File: src/rtl/instr_mem_loader.sv
// instr_mem_loader: boot loader turning a length-prefixed byte stream into instruction memory word writes
// Ports: clk/rst_n clock and async active-low reset; start begins a load (IDLE/DONE only);
//        byte_valid/byte_data/byte_ready byte stream handshake; wr_en/wr_addr/wr_data memory write port;
//        busy high while loading; done level when finished; err_len header count > rows; err_csum checksum mismatch.
module instr_mem_loader #(
    parameter int rows      = 64,
    parameter int word_size = 32
) (
    input  logic                 clk,
    input  logic                 rst_n,
    input  logic                 start,
    input  logic                 byte_valid,
    input  logic [7:0]           byte_data,
    output logic                 byte_ready,
    output logic                 wr_en,
    output logic [word_size-1:0] wr_addr,
    output logic [word_size-1:0] wr_data,
    output logic                 busy,
    output logic                 done,
    output logic                 err_len,
    output logic                 err_csum
);
    typedef enum logic [2:0] {IDLE, HDR0, HDR1, DATA, CSUM, DONE} state_t;
    state_t               state;
    logic [7:0]           count_lo;
    logic [15:0]          words_left;
    logic [1:0]           byte_idx;
    logic [word_size-3:0] word_idx;
    logic [7:0]           acc;
    logic [31:0]          asm_word;
    logic [31:0]          asm_next;
    logic [15:0]          n_hdr;
    logic                 xfer;
    assign xfer  = byte_valid && byte_ready;
    assign n_hdr = {byte_data, count_lo};
    // Word with the incoming byte dropped into its lane; on lane 3 this is the complete word.
    always_comb begin
        asm_next = asm_word;
        asm_next[{byte_idx, 3'b000} +: 8] = byte_data;
    end
    always_ff @(posedge clk or negedge rst_n) begin
        if (!rst_n) begin
            state      <= IDLE;
            count_lo   <= '0;
            words_left <= '0;
            byte_idx   <= '0;
            word_idx   <= '0;
            acc        <= '0;
            asm_word   <= '0;
            byte_ready <= 1'b0;
            wr_en      <= 1'b0;
            wr_addr    <= '0;
            wr_data    <= '0;
            busy       <= 1'b0;
            done       <= 1'b0;
            err_len    <= 1'b0;
            err_csum   <= 1'b0;
        end else begin
            wr_en <= 1'b0;
            case (state)
                IDLE, DONE: if (start) begin
                    state      <= HDR0;
                    byte_ready <= 1'b1;
                    busy       <= 1'b1;
                    done       <= 1'b0;
                    err_len    <= 1'b0;
                    err_csum   <= 1'b0;
                    word_idx   <= '0;
                    byte_idx   <= '0;
                    acc        <= '0;
                end
                HDR0: if (xfer) begin
                    count_lo <= byte_data;
                    state    <= HDR1;
                end
                HDR1: if (xfer) begin
                    words_left <= n_hdr;
                    if (n_hdr > 16'(rows)) begin
                        err_len    <= 1'b1;
                        state      <= DONE;
                        byte_ready <= 1'b0;
                        busy       <= 1'b0;
                        done       <= 1'b1;
                    end else begin
                        state <= (n_hdr == 16'd0) ? CSUM : DATA;
                    end
                end
                DATA: if (xfer) begin
                    asm_word <= asm_next;
                    acc      <= acc ^ byte_data;
                    byte_idx <= byte_idx + 2'd1;
                    if (byte_idx == 2'd3) begin
                        wr_en      <= 1'b1;
                        wr_addr    <= {word_idx, 2'b00};
                        wr_data    <= asm_next;
                        word_idx   <= word_idx + 1'b1;
                        words_left <= words_left - 16'd1;
                        if (words_left == 16'd1) state <= CSUM;
                    end
                end
                CSUM: if (xfer) begin
                    err_csum   <= (byte_data != acc);
                    state      <= DONE;
                    byte_ready <= 1'b0;
                    busy       <= 1'b0;
                    done       <= 1'b1;
                end
                default: state <= IDLE;
            endcase
        end
    end
endmodule

File: config.mk
export PLATFORM = asap7
export DESIGN_NAME = instr_mem_loader
export DESIGN_NICKNAME = d
export VERILOG_FILES = /design/src/rtl/instr_mem_loader.sv
export SDC_FILE = /design/constraint.sdc
export NUM_CORES = 1
export LEC_CHECK = 0
export BUFFER_PORTS_ARGS = -buffer_cell BUFx4_ASAP7_75t_R
export CAP_MARGIN = 10
export CORE_MARGIN = 1.2
export CORE_UTILIZATION = 60
export CORNER = BC
export CTS_CLUSTER_SIZE = 28
export DETAILED_ROUTE_END_ITERATION = 8
export PLACE_DENSITY_LB_ADDON = 0.25
export SYNTH_ARGS = -nofsm -noshare
export SYNTH_HDL_FRONTEND = slang
export SYNTH_SLANG_ARGS = --single-unit
File: constraint.sdc
# times in ps, capacitances in fF
create_clock -name clk -period 560 [get_ports clk]
set_input_delay 28 -clock clk [delete_from_list [all_inputs] [get_ports clk]]
set_output_delay 28 -clock clk [all_outputs]
set_load 2 [all_outputs]
Yosys cells after proc, flatten, opt, wreduce, memory -nomap -nowiden. Index checks and enable logic that the tools add are counted.

Bits in latches: 0. Memory bits (writable): 0. Register bits after elaboration: 166. Memories kept: 0. Word-level logic and storage cells: 98. Output and inout port bits: 70. ROM bits: 0.

Eq/ne operators: 16. Multiplexer cells: 41. Divide/modulo/power cells: 0. Magnitude comparators: 1. Bitwise gates (word level): 1. Shift operators: 2. Add/subtract/negate cells: 4. Reduce and logical (&&, ||, !) cells: 19. $mul: 0.

Operators by type and width (count): two-way mux 30 bit (3); one-hot mux 30 bit (2 select lines) (1); two-way mux 16 bit (3); bitwise mux 32 bit (1); one-hot mux 16 bit (2 select lines) (1); variable shift 8 x 7 -> 32 bit (first input constant) (1); indexed part select 8 x 7 -> 32 bit (1); adder 30 x 1 -> 30 bit (second input constant) (1); two-way mux 3 bit (9); equality test 16 x 1 -> 1 bit (second input constant) (1); greater-than comparator 16 x 7 -> 1 bit (second input constant) (1); zero test 16 bit (1); two-way mux 8 bit (2); inequality test 2 bit (second input constant) (8); one-hot mux 8 bit (2 select lines) (1); subtractor 16 x 1 -> 16 bit (second input constant) (1); one-hot mux 3 bit (5 select lines) (1); two-way mux 1 bit (12); AND reduction 4 bit (3); AND reduction 3 bit (3); inequality test 8 bit (1); nonzero test 2 bit (4); bitwise XOR 8 bit (1); negator 5 -> 7 bit (1); 16 further kinds (22).

Longest topological paths before layout. Gate-level depths: netlist of run 1.

Word-level depth: 5. Gate-level depth with buffers: 9. Depth with buffers taken out: 6.

Least setup slack after synthesis of run 1. No wires, ideal clock.

Path type: flip-flop to flip-flop. From: register word_idx[0]. To: register word_idx[20]. Arrival: 219.9 ps. Cell stages (with the launch flop): 8. Required time: 545.2 ps. Setup slack: 325.4 ps. Path through: DFFASRHQNx1 -> OR3x2 -> OR4x1 -> AO211x2 -> BUFx6f -> OR5x1 -> NAND2x1 -> AND3x2.

Word-level cells in the longest chain between the ends: 4.

Ends and longest elaborated chain: start, declared (line 28) `logic [word_size-3:0] word_idx;`; start signal, assigned (line 96) `word_idx <= word_idx + 1'b1;`; adder 30 x 1 -> 30 bit (line 96); two-way mux 30 bit (line 92) `if (byte_idx == 2'd3) begin`; two-way mux 30 bit (line 88) `DATA: if (xfer) begin`; one-hot mux 30 bit (2 select lines) (line 60) `case (state)`.

No other way between the ends. The select of a mux whose other input is x is not followed. A chain may end at the register's enable or synchronous reset.

Worst setup path in the final report of run 1.
From: register state[2]. To: register wr_addr[9].

Word-level cells in the longest chain between the ends: 2.

Ends and longest elaborated chain: start, declared (line 24) `state_t state;`; start signal, assigned (line 85) `state <= (n_hdr == 16'd0) ? CSUM : DATA;`; equality test 3 x 2 -> 1 bit (line 60); AND reduction 3 bit (no source line); end signal, assigned (line 94) `wr_addr <= {word_idx, 2'b00};`; end, declared (line 16) `output logic [word_size-1:0] wr_addr,`.

No other way between the ends.

==> results_dict.tcl, run 1 <==
set metrics [dict create \
    die_h_um 16.2 \
    wl_per_cell_um 1.86 \
    drv_slew 0 \
    die_area_um2 263 \
    io_pins 82 \
    status "complete, but fails checks" \
    grt_max_degree 110 \
    finalPower_mw 1.31 \
    cp-end-kind "register" \
    hold_class "in2async" \
    insertedDiodeCount 0 \
    irDropWorstVdd_v 0.00398 \
    synth_area_per_cell_um2 0.149 \
    gp_congestion 0.561 \
    cts_resized 0 \
    synthAdderAreaFrac_pct 0 \
    htree_levels 4 \
    grt_remaining_overflow 0 \
    portBuffers 79 \
    synth_comb_area_leader "compound AO/OA/AOI/OAI gates" \
    critPathKind "reg2reg" \
    cts.clk_slew.worst_paths_ps 15 \
    synth-simple-area-share_pct 18.9 \
    grt_use_total_pct 9.66 \
    via_count 7615 \
    timing.setup.tns_ps 0 \
    seq_area_um2 59.9 \
    ys_seq_area_share_pct 52.4 \
    wl_m3_mm 1.06 \
    fin_crit_sh_pct 70.6 \
    insertion_delay_ps 63 \
    synth_area_leaders "DFFASRHQNx1, OA21x2, NAND2x1" \
    place_area_um2 129 \
    synthesis.area_um2 114 \
    powerDensity_mw_per_mm2 9720 \
    violations "negative hold slack" \
    ys_ff_latch 158 \
    clock_tree.root_cell "BUFx4" \
    fin_worst_skew_ps 4.49 \
    worstPathMaxFanout 72 \
    hold_ws_ps -0.996 \
    drt_first_pass_iters 4 \
    finalSetupViolCount 0 \
    wl_m2_um 718 \
    grt_pass1_vias 6700 \
    postCtsHoldBufs 8 \
    leakage_nw 63.6 \
    numCtsBuffers 17 \
    drt_iter0_markers 192 \
    dieWidth_um 16.2 \
    synth_xor_area_share_pct 2.24 \
    drc_errors 0 \
    crit_required_ps 607 \
    pre_cts_slack_ps 200 \
    wl_m4_um 215 \
    cts_tree "built" \
    clock-sinks 158 \
    slew_headroom_pct 25.1 \
    cts_setup_buffers 0 \
    ys_warn_count 1 \
    drive_gt1_share_pct 26.1 \
    clock.fmax_ghz 2.53 \
    postRouteAntennaNets 0 \
    ys_types 36 \
    setup_ws_ps 164 \
    maxCapViolations 0 \
    vias_per_cell 6.93 \
    synth_top_area_share_pct 52.4 \
    start_kind "register" \
    cp.arrival_ps 443 \
    finalNetCount 998 \
    finalCriticalPeriod_ps 396 \
    postRouteWirelength_mm 2.04 \
    dp_hpwl_mm 1.41 \
    cts_buffer_depth 2 \
    multi_input_area_um2 46.0 \
    rows 50 \
    area_delta_synth_final_pct 18.1 \
    netlist_instances 770 \
    fill_cells 917 \
    synth_compound_area_share_pct 19.1 \
    hold_viol 1 \
    r2r_slack_ps 164 \
    coreArea_um2 185 \
    fin_area_um2 135 \
    rsz0062_at_grt "false" \
    grt_pass1_wl_mm 3.34 \
    start_util_pct 61.8 \
    tightest_slew_ps 240 \
    yosys.area.top_type "DFFASRHQNx1" \
]
per-stage QoR:
stage | util (%) | cells
after floorplan | - | 928
after global placement | 69.4 | 1058
after detailed placement | 69.4 | 1058
after CTS | 72.9 | 1098
after global routing | 72.9 | 1099
final | 72.9 | 1099
cell usage in the layout (no fill, tap or decap), types with 7 or more instances in the layout:
cell type and count:
BUFx10 16, OR5x1 9, TIEHIx1 158, AND2x2 28, AO32x1 9, OAI22x1 9, NOR2x1 31, OR3x1 21
AOI21x1 9, INVx1 95, AND3x1 26, DFFASRHQNx1 158, INVx5 7, BUFx2 9, XOR2x2 9, AO21x1 64
OR4x1 14, NAND2x1 85, OA21x2 76, BUFx4 80, OAI21x1 19, XNOR2x2 7, AND4x1 13
cells in the mapped netlist:
cell type / count
AND3x1: 26
AOI21x1: 9
BUFx2: 41
OR5x1: 9
XOR2x2: 9
AO221x1: 2
OAI21x1: 19
BUFx6f: 1
AO22x1: 3
AND3x2: 1
AO211x2: 1
AO32x1: 9
DFFASRHQNx1: 158
NOR2x1: 31
OR2x2: 6
TIEHIx1: 1
AO21x1: 64
OA21x2: 76
TIELOx1: 1
OA211x2: 5
AND2x2: 28
OAI22x1: 9
AO21x2: 1
AOI22x1: 6
NAND2x1: 85
INVx2: 2
AND5x1: 2
OR3x2: 1
NOR3x1: 1
OR3x1: 21
BUFx3: 11
AOI211x1: 2
INVx1: 95
OR4x1: 14
XNOR2x2: 7
AND4x1: 13
worst max-delay path: stages (launching register included):
cell and delay [ps]:
DFFASRHQNx1 70, INVx1 29, OR5x1 35, BUFx3 29
OR2x2 33, INVx3 48, BUFx3 54, OA21x2 25
where the power goes:
group / leakage, nW / internal [mW] / switching [mW]
Combinational: 40.9 / 0.194 / 0.188
Clock: 4.63 / 0.200 / 0.189
Sequential: 18.1 / 0.451 / 0.0910
state kept, by name (all words and copies together) (netlist names), 2 cells and up:
name	cells
words_left	16
word_idx	30
byte_idx	2
acc	8
state	3
wr_addr	30
wr_data	32
asm_word	24
count_lo	8
cell type report:
type / instances / area share (%)
clock inverter: 14 / 1.68
multi-input combinational: 460 / 34.1
inverter: 97 / 3.17
tie: 160 / 5.18
timing repair buffer: 92 / 6.71
clock buffer: 18 / 2.67
sequential: 158 / 44.3
tap: 100 / 2.16
routing by layer:
metal	GRT usage [%]	vias up	share of wire (%)
M1	-	2832	-
M2	23.2	4235	35
M3	19.5	482	52
M4	2.53	66	11
M5	2.24	0	2.4
M6	0	0	0
M7	0	-	0
path summary, 6_finish.rpt:
kind                                     from            end  cells after the start
worst max-delay path                 state[2]     wr_addr[9]                      7
worst min-delay path                    rst_n     wr_addr[5]                      2
worst max register to register       state[2]     wr_addr[9]                      7
worst min register to register  words_left[1]  words_left[1]                      1
max in group asynchronous               rst_n       state[2]                      3
min in group clk                 byte_data[6]   asm_word[22]                      3
cell families after synthesis:
family                    after synthesis
and+or+nand+nor                       238
xor gates and xnor gates               16
DFF                                   158
AOI/OAI and AO/OA                     206
buffers and inverters                 150
other                                   2
(Power assumes the default switching activity.)
==> run 2: changes to the inputs <==
--- a/config.mk
+++ b/config.mk
@@ -5,10 +5,11 @@
 export SDC_FILE = /design/constraint.sdc
 export NUM_CORES = 1
 export LEC_CHECK = 0
+export ABC_AREA = 1
 export BUFFER_PORTS_ARGS = -buffer_cell BUFx4_ASAP7_75t_R
 export CAP_MARGIN = 10
 export CORE_MARGIN = 1.2
-export CORE_UTILIZATION = 60
+export CORE_UTILIZATION = 55
 export CORNER = BC
 export CTS_CLUSTER_SIZE = 28
 export DETAILED_ROUTE_END_ITERATION = 8
==> constraint.sdc (replaced) <==
# times in ps, capacitances in fF
create_clock -name clk -period 330 [get_ports clk]
set_input_delay 16.5 -clock clk [delete_from_list [all_inputs] [get_ports clk]]
set_output_delay 16.5 -clock clk [all_outputs]
set_load 2 [all_outputs]
==> run 2 against run 1 <==
The run now ends clean. Critical path type unchanged. Clock power up 75%. Routed wire length up 30%. Flip-flop and latch count unchanged. Fmax up 38%. Clock skew down 0.068 ps. Sequential power up 86%. Largest power group is now combinational cells. Count of clock-buffer cells in the layout up 1. Synthesized cell count up 32%. Worst hold slack better by 5.1 ps.
==> results_dict.tcl, run 2 <==
set metrics [dict create \
    rows 57 \
    numCtsBuffers 17 \
    final_common_cell "NOR2x1" \
    cts_resized 0 \
    postRouteWirelength_mm 2.66 \
    timing.setup.tns_ps 0 \
    wl_per_cell_um 1.91 \
    maxCapViolations 0 \
    hold_viol 0 \
    final_util_pct 66.0 \
    drc_errors 0 \
    drt_first_pass_iters 4 \
    synth_top_area_share_pct 44.8 \
    cp.arrival_ps 334 \
    synth_async_sr_flop_share_pct 100 \
    drv_slew 0 \
    start_util_pct 55.9 \
    die_h_um 18.0 \
    fin_worst_skew_ps 4.43 \
    worstPathMaxFanout 14 \
    powerDensity_mw_per_mm2 18500 \
    largest_reg_flops 32 \
    crit_chain "NOR2x1, NAND2x2, NOR2x1, AOI21x1, NAND2x1, INVx1, AOI21x1, NOR2x1" \
    tightest_slew_ps 152 \
    critical_path.top_delay_family "simple AND/OR/NAND/NOR gates" \
    netlist_instances 1019 \
    synthTopCellsByCount "NOR2x1, DFFASRHQNx1, INVx1" \
    insertion_delay_ps 64 \
    ys_warn_count 1 \
    drt_iter0_markers 264 \
    grt_remaining_overflow 0 \
    cp_common_cell "NOR2x1" \
    grt_pass1_vias 8574 \
    hold_class "in2reg" \
    postRouteAntennaNets 0 \
    via_count 9253 \
    clock_tree.root_cell "BUFx4" \
    largestRegisters "wr_data (32), word_idx (30), wr_addr (30)" \
    cts_tree "built" \
    irDropWorstVdd_v 0.00596 \
    ys_dominant_reg_cell "DFFASRHQNx1" \
    grt_pass1_wl_mm 4.28 \
    cts.clk_slew.worst_paths_ps 15 \
    ys_ff_latch 158 \
    clock-sinks 158 \
    ys_seq_area_share_pct 44.8 \
    cp_slowest_stage_delay_ps 72 \
    dp_hpwl_mm 1.89 \
    coreArea_um2 239 \
    crit_required_ps 378 \
    finalNetCount 1278 \
    gp_congestion 0.573 \
    yosys.area.top_type "DFFASRHQNx1" \
    critPathKind "reg2reg" \
    critPathSlowestCell "DFFASRHQNx1" \
    final_cell_mix "NOR2x1, INVx1, DFFASRHQNx1, TIEHIx1, NAND2x1" \
    cts_setup_buffers 0 \
    leakage_nw 78.0 \
    finalSetupViolCount 0 \
    io_pins 82 \
    top_register "wr_data" \
    area_delta_synth_final_pct 18.1 \
    portBuffers 79 \
    ys_types 32 \
    drive_gt1_share_pct 17.4 \
    hold_ws_ps 4.06 \
    grt_max_degree 52 \
    rsz0062_at_grt "false" \
    vias_per_cell 6.64 \
    dieWidth_um 18.0 \
    cp-end-kind "register" \
    synth_area_leaders "DFFASRHQNx1, NOR2x1, NAND2x1" \
    clock.fmax_ghz 3.49 \
    insertedDiodeCount 0 \
    crit_buf_inv 1 \
    htree_levels 4 \
    fill_cells 1319 \
    synthesis.area_um2 134 \
    yosys.cell_count.top_type "NOR2x1" \
    synth_area_per_cell_um2 0.131 \
    cts_buffer_depth 2 \
    status "finished, final reports clean" \
    finalCriticalPeriod_ps 286 \
    fin_crit_sh_pct 86.8 \
    slew_headroom_pct 52.6 \
    grt_use_total_pct 10.2 \
    start_kind "register" \
    die_area_um2 324 \
]
==> run 2: cell count changes after synthesis, sizes merged, moves of 10 or more <==
cell   previous run  this run
AND2             28        15
AO21             65       128
AOI21             9        19
INV              97       162
NAND2            85       138
NAND3             0        16
NOR2             31       177
OA21             76        32
OAI21            19        47
OR3              22         0
OR4              14         2
==> run 2: final timing paths <==
path                                endpoint  slack [ps]  cells past startpoint         start
worst max register to register  word_idx[20]          44                      8      state[0]
min in group asynchronous        wr_addr[29]           5                      5         rst_n
worst max-delay path            word_idx[20]          44                      8      state[0]
worst min-delay path             wr_data[25]           4                      5  byte_data[1]
max in group asynchronous       word_idx[11]         258                      5         rst_n
worst min register to register       err_len          41                      1       err_len
==> run 2: layout make-up <==
class	count	area, µm²	share of cell area [%]
Timing Repair Buffer	117	11.2	7.06
Tie cell	160	7.00	4.43
Tap cell	114	3.32	2.10
Sequential cell	158	59.9	37.9
Multi-Input combinational cell	650	62.8	39.8
Clock buffer	19	3.78	2.39
Inverter	162	7.19	4.55
Clock inverter	13	2.83	1.79
==> run 2: stage by stage <==
stage                     total power, mW  instance area [µm²]  setup slack (ps)  instances
after floorplan                      2.04                  141               104       1177
after global placement               2.23                  150              56.0       1337
after detailed placement             2.24                  150              48.9       1337
after CTS                            2.93                  158              46.2       1393
after global routing                 3.03                  158              36.2       1393
final                                2.93                  158              43.7       1393
==> run 2: worst reg2reg max path, delay by kind of cell, from the launching register on <==
kind	cells	stage delay (ps)
buf+inv	1	21
flops	1	72
compound gates	2	57
simple gates	5	121
==> run 2: per-layer routing <==
metal	track usage, %	routed length, µm	part of all wire, %	up-vias
M1	-	-	-	3513
M4	2.12	237	8.9	71
M6	0	0	0	0
M3	22.8	1460	55	515
M7	0	0	0	-
M2	22.5	912	34	5154
M5	1.82	47	1.8	0
==> run 2: logic make-up after synthesis <==
logic type | Yosys count | share of synthesized area [%]
compound gates | 238 | 17.8
buf+inv | 209 | 8.23
flops | 158 | 44.8
xor+xnor | 12 | 1.44
simple gates | 400 | 27.7
other cells | 2 | 0.0654
==> run 2: where the power goes <==
part           total, mW  internal [mW]  leakage (nW)  switching, mW
registers           1.01          0.821          16.9          0.185
logic               1.24          0.539          56.4          0.701
clock network      0.681          0.353          4.73          0.328
total               2.93           1.71          78.0           1.21
==> run 2: what timing repair did <==
| item | in CTS | in global routing |
|---|---|---|
| hold buffers | 24 | 0 |
| hold endpoints to repair | 112 | 0 |
| setup endpoints to repair | 0 | 0 |
==> run 3: changes to the inputs <==
--- a/config.mk
+++ b/config.mk
@@ -13,7 +13,8 @@
 export CORNER = BC
 export CTS_CLUSTER_SIZE = 28
 export DETAILED_ROUTE_END_ITERATION = 8
-export PLACE_DENSITY_LB_ADDON = 0.25
+export PLACE_DENSITY = 0.85
+export SKIP_CTS_REPAIR_TIMING = 1
 export SYNTH_ARGS = -nofsm -noshare
 export SYNTH_HDL_FRONTEND = slang
 export SYNTH_SLANG_ARGS = --single-unit
==> run 3 against run 2 <==
The run now ends with negative hold slack unresolved. Highest routed layer is now M6. Total power fell by 0.68%. Die area did not move. Setup slack improved by 0.86 ps. Sequential power barely moved. Worst hold slack got worse by 6.2 ps. Register-to-register slack barely moved. Count of clock-buffer cells in the layout rose by 1. Sequential share of layout area rose by 0.24 points. Design area fell by 0.64%.
==> results_dict.tcl, run 3 (synthesis results as in run 2) <==
set metrics [dict create \
    htree_levels 4 \
    tightest_slew_ps 211 \
    hold_viol 4 \
    cp_slowest_stage_delay_ps 74 \
    leakage_nw 77.9 \
    grt_pass1_vias 8469 \
    p_clk_share_pct 22.5 \
    start_util_pct 55.9 \
    finalNetCount 1276 \
    violations "negative hold slack" \
    switchingPower_mw 1.20 \
    grt_pass1_wl_mm 4.15 \
    final_cell_mix "NOR2x1, INVx1, DFFASRHQNx1, TIEHIx1, NAND2x1" \
    area_delta_synth_final_pct 17.3 \
    cts.clk_slew.worst_paths_ps 14 \
    die_h_um 18.0 \
    wl_m3_mm 1.42 \
    rows 57 \
    dp_cells 1338 \
    power_frac_comb_pct 42.9 \
    cp-end-kind "register" \
    crit_required_ps 377 \
    drc_errors 0 \
    finalSetupViolCount 0 \
    crit_buf_inv 2 \
    seqPwrFrac_pct 34.6 \
    drive_gt1_share_pct 17.3 \
    critPathKind "reg2reg" \
    cp.arrival_ps 333 \
    slew_headroom_pct 34.1 \
    top_register "wr_data" \
    finalCriticalPeriod_ps 285 \
    cts_tree "built" \
    grt_use_total_pct 9.74 \
    maxCapViolations 0 \
    powerDensity_mw_per_mm2 18500 \
    die_area_um2 324 \
    pre_cts_slack_ps 53.5 \
    crit_chain "INVx4, AND3x1, NAND2x2, NOR2x2, BUFx6f, NAND2x1, OA21x2" \
    grt_remaining_overflow 0 \
    gp_congestion 0.587 \
    dp_hpwl_mm 1.89 \
    insertion_delay_ps 64 \
    fill_cells 1220 \
    hold_class "in2async" \
    insertedDiodeCount 0 \
    critPathSlowestCell "DFFASRHQNx1" \
    grt_max_degree 78 \
    postRouteAntennaNets 0 \
    irDropWorstVdd_v 0.00627 \
    status "complete, but fails checks" \
    io_pins 82 \
    portBuffers 79 \
    cts_buffer_depth 2 \
    critical_path.top_delay_family "simple AND/OR/NAND/NOR gates" \
    largest_reg_flops 32 \
    rsz0062_at_grt "false" \
    finalPower_mw 2.91 \
    dieWidth_um 18.0 \
    clock_tree.root_cell "BUFx4" \
    postRouteWirelength_mm 2.58 \
    worstPathMaxFanout 51 \
    numCtsBuffers 17 \
    drt_first_pass_iters 4 \
    drv_slew 0 \
    wl_per_cell_um 1.86 \
    largestRegisters "wr_data (32), word_idx (30), wr_addr (30)" \
    fin_crit_sh_pct 86.5 \
    final_cells 1391 \
    clock-sinks 158 \
    multi_input_area_um2 62.8 \
    hold_ws_ps -2.15 \
    setup_ws_ps 44.5 \
    via_count 9178 \
    fin_worst_skew_ps 5.46 \
    start_kind "register" \
    power_switching_share_pct 41.4 \
    final_common_cell "NOR2x1" \
    internal_power_mw 1.70 \
    final_util_pct 65.6 \
    seq_area_um2 59.9 \
    vias_per_cell 6.60 \
    drt_iter0_markers 163 \
    clock.fmax_ghz 3.50 \
    coreArea_um2 239 \
    timing.setup.tns_ps 0 \
    wl_m4_um 225 \
    wl_m2_um 889 \
]
run 3: changes by cell type in the layout (fill, tap and decap cells not counted), sizes merged:
| cell | change |
|---|---|
| CKINVDC | -4 |
| INV | +3 |
| BUF | -1 |
run 3: final cells by class:
class | instances | share of cell area (%)
clock inverter | 12 | 1.23
clock buffer | 20 | 2.35
tap | 114 | 2.12
sequential | 158 | 38.2
tie | 160 | 4.46
multi-input combinational | 650 | 40.0
timing repair buffer | 115 | 7.10
inverter | 162 | 4.58
run 3: per-stage QoR:
step,hold WS (ps),area (µm²)
finish,-2.15,157
global route,1.08,157
CTS,-25.7,155
detailed placement,38.3,150
global placement,38.4,150
floorplan,-0.403,141
run 3: power by group through the flow:
stage               combinational [mW]  sequential, mW  clock, mW
CTS                               1.24            1.01      0.658
detailed placement                1.23            1.02          0
global route                      1.31            1.02      0.681
finish                            1.25            1.01      0.654
global placement                  1.22            1.01          0
floorplan                         1.06           0.983          0
run 3: per-layer routing:
metal / track usage, % / share of wire (%) / vias up
M1: - / - / 3509
M2: 21.9 / 34 / 5065
M3: 21.3 / 55 / 532
M4: 2.23 / 8.7 / 70
M5: 1.90 / 1.9 / 2
M6: 0 / 0.039 / 0
M7: 0 / 0 / -
run 3: worst paths after layout:
kind	endpoint	slack (ps)	cells past startpoint	start
setup / recovery	wr_addr[17]	45	7	state[0]
hold / removal	asm_word[6]	-2	3	rst_n
setup reg to reg	wr_addr[17]	45	7	state[0]
hold reg to reg	err_len	38	1	err_len
max in group asynchronous	word_idx[21]	259	4	rst_n
min in group clk	wr_data[27]	4	5	byte_data[3]
run 3: worst min-delay path: cells and delay by family:
family	cells	cell delay, ps
buf+inv	3	49
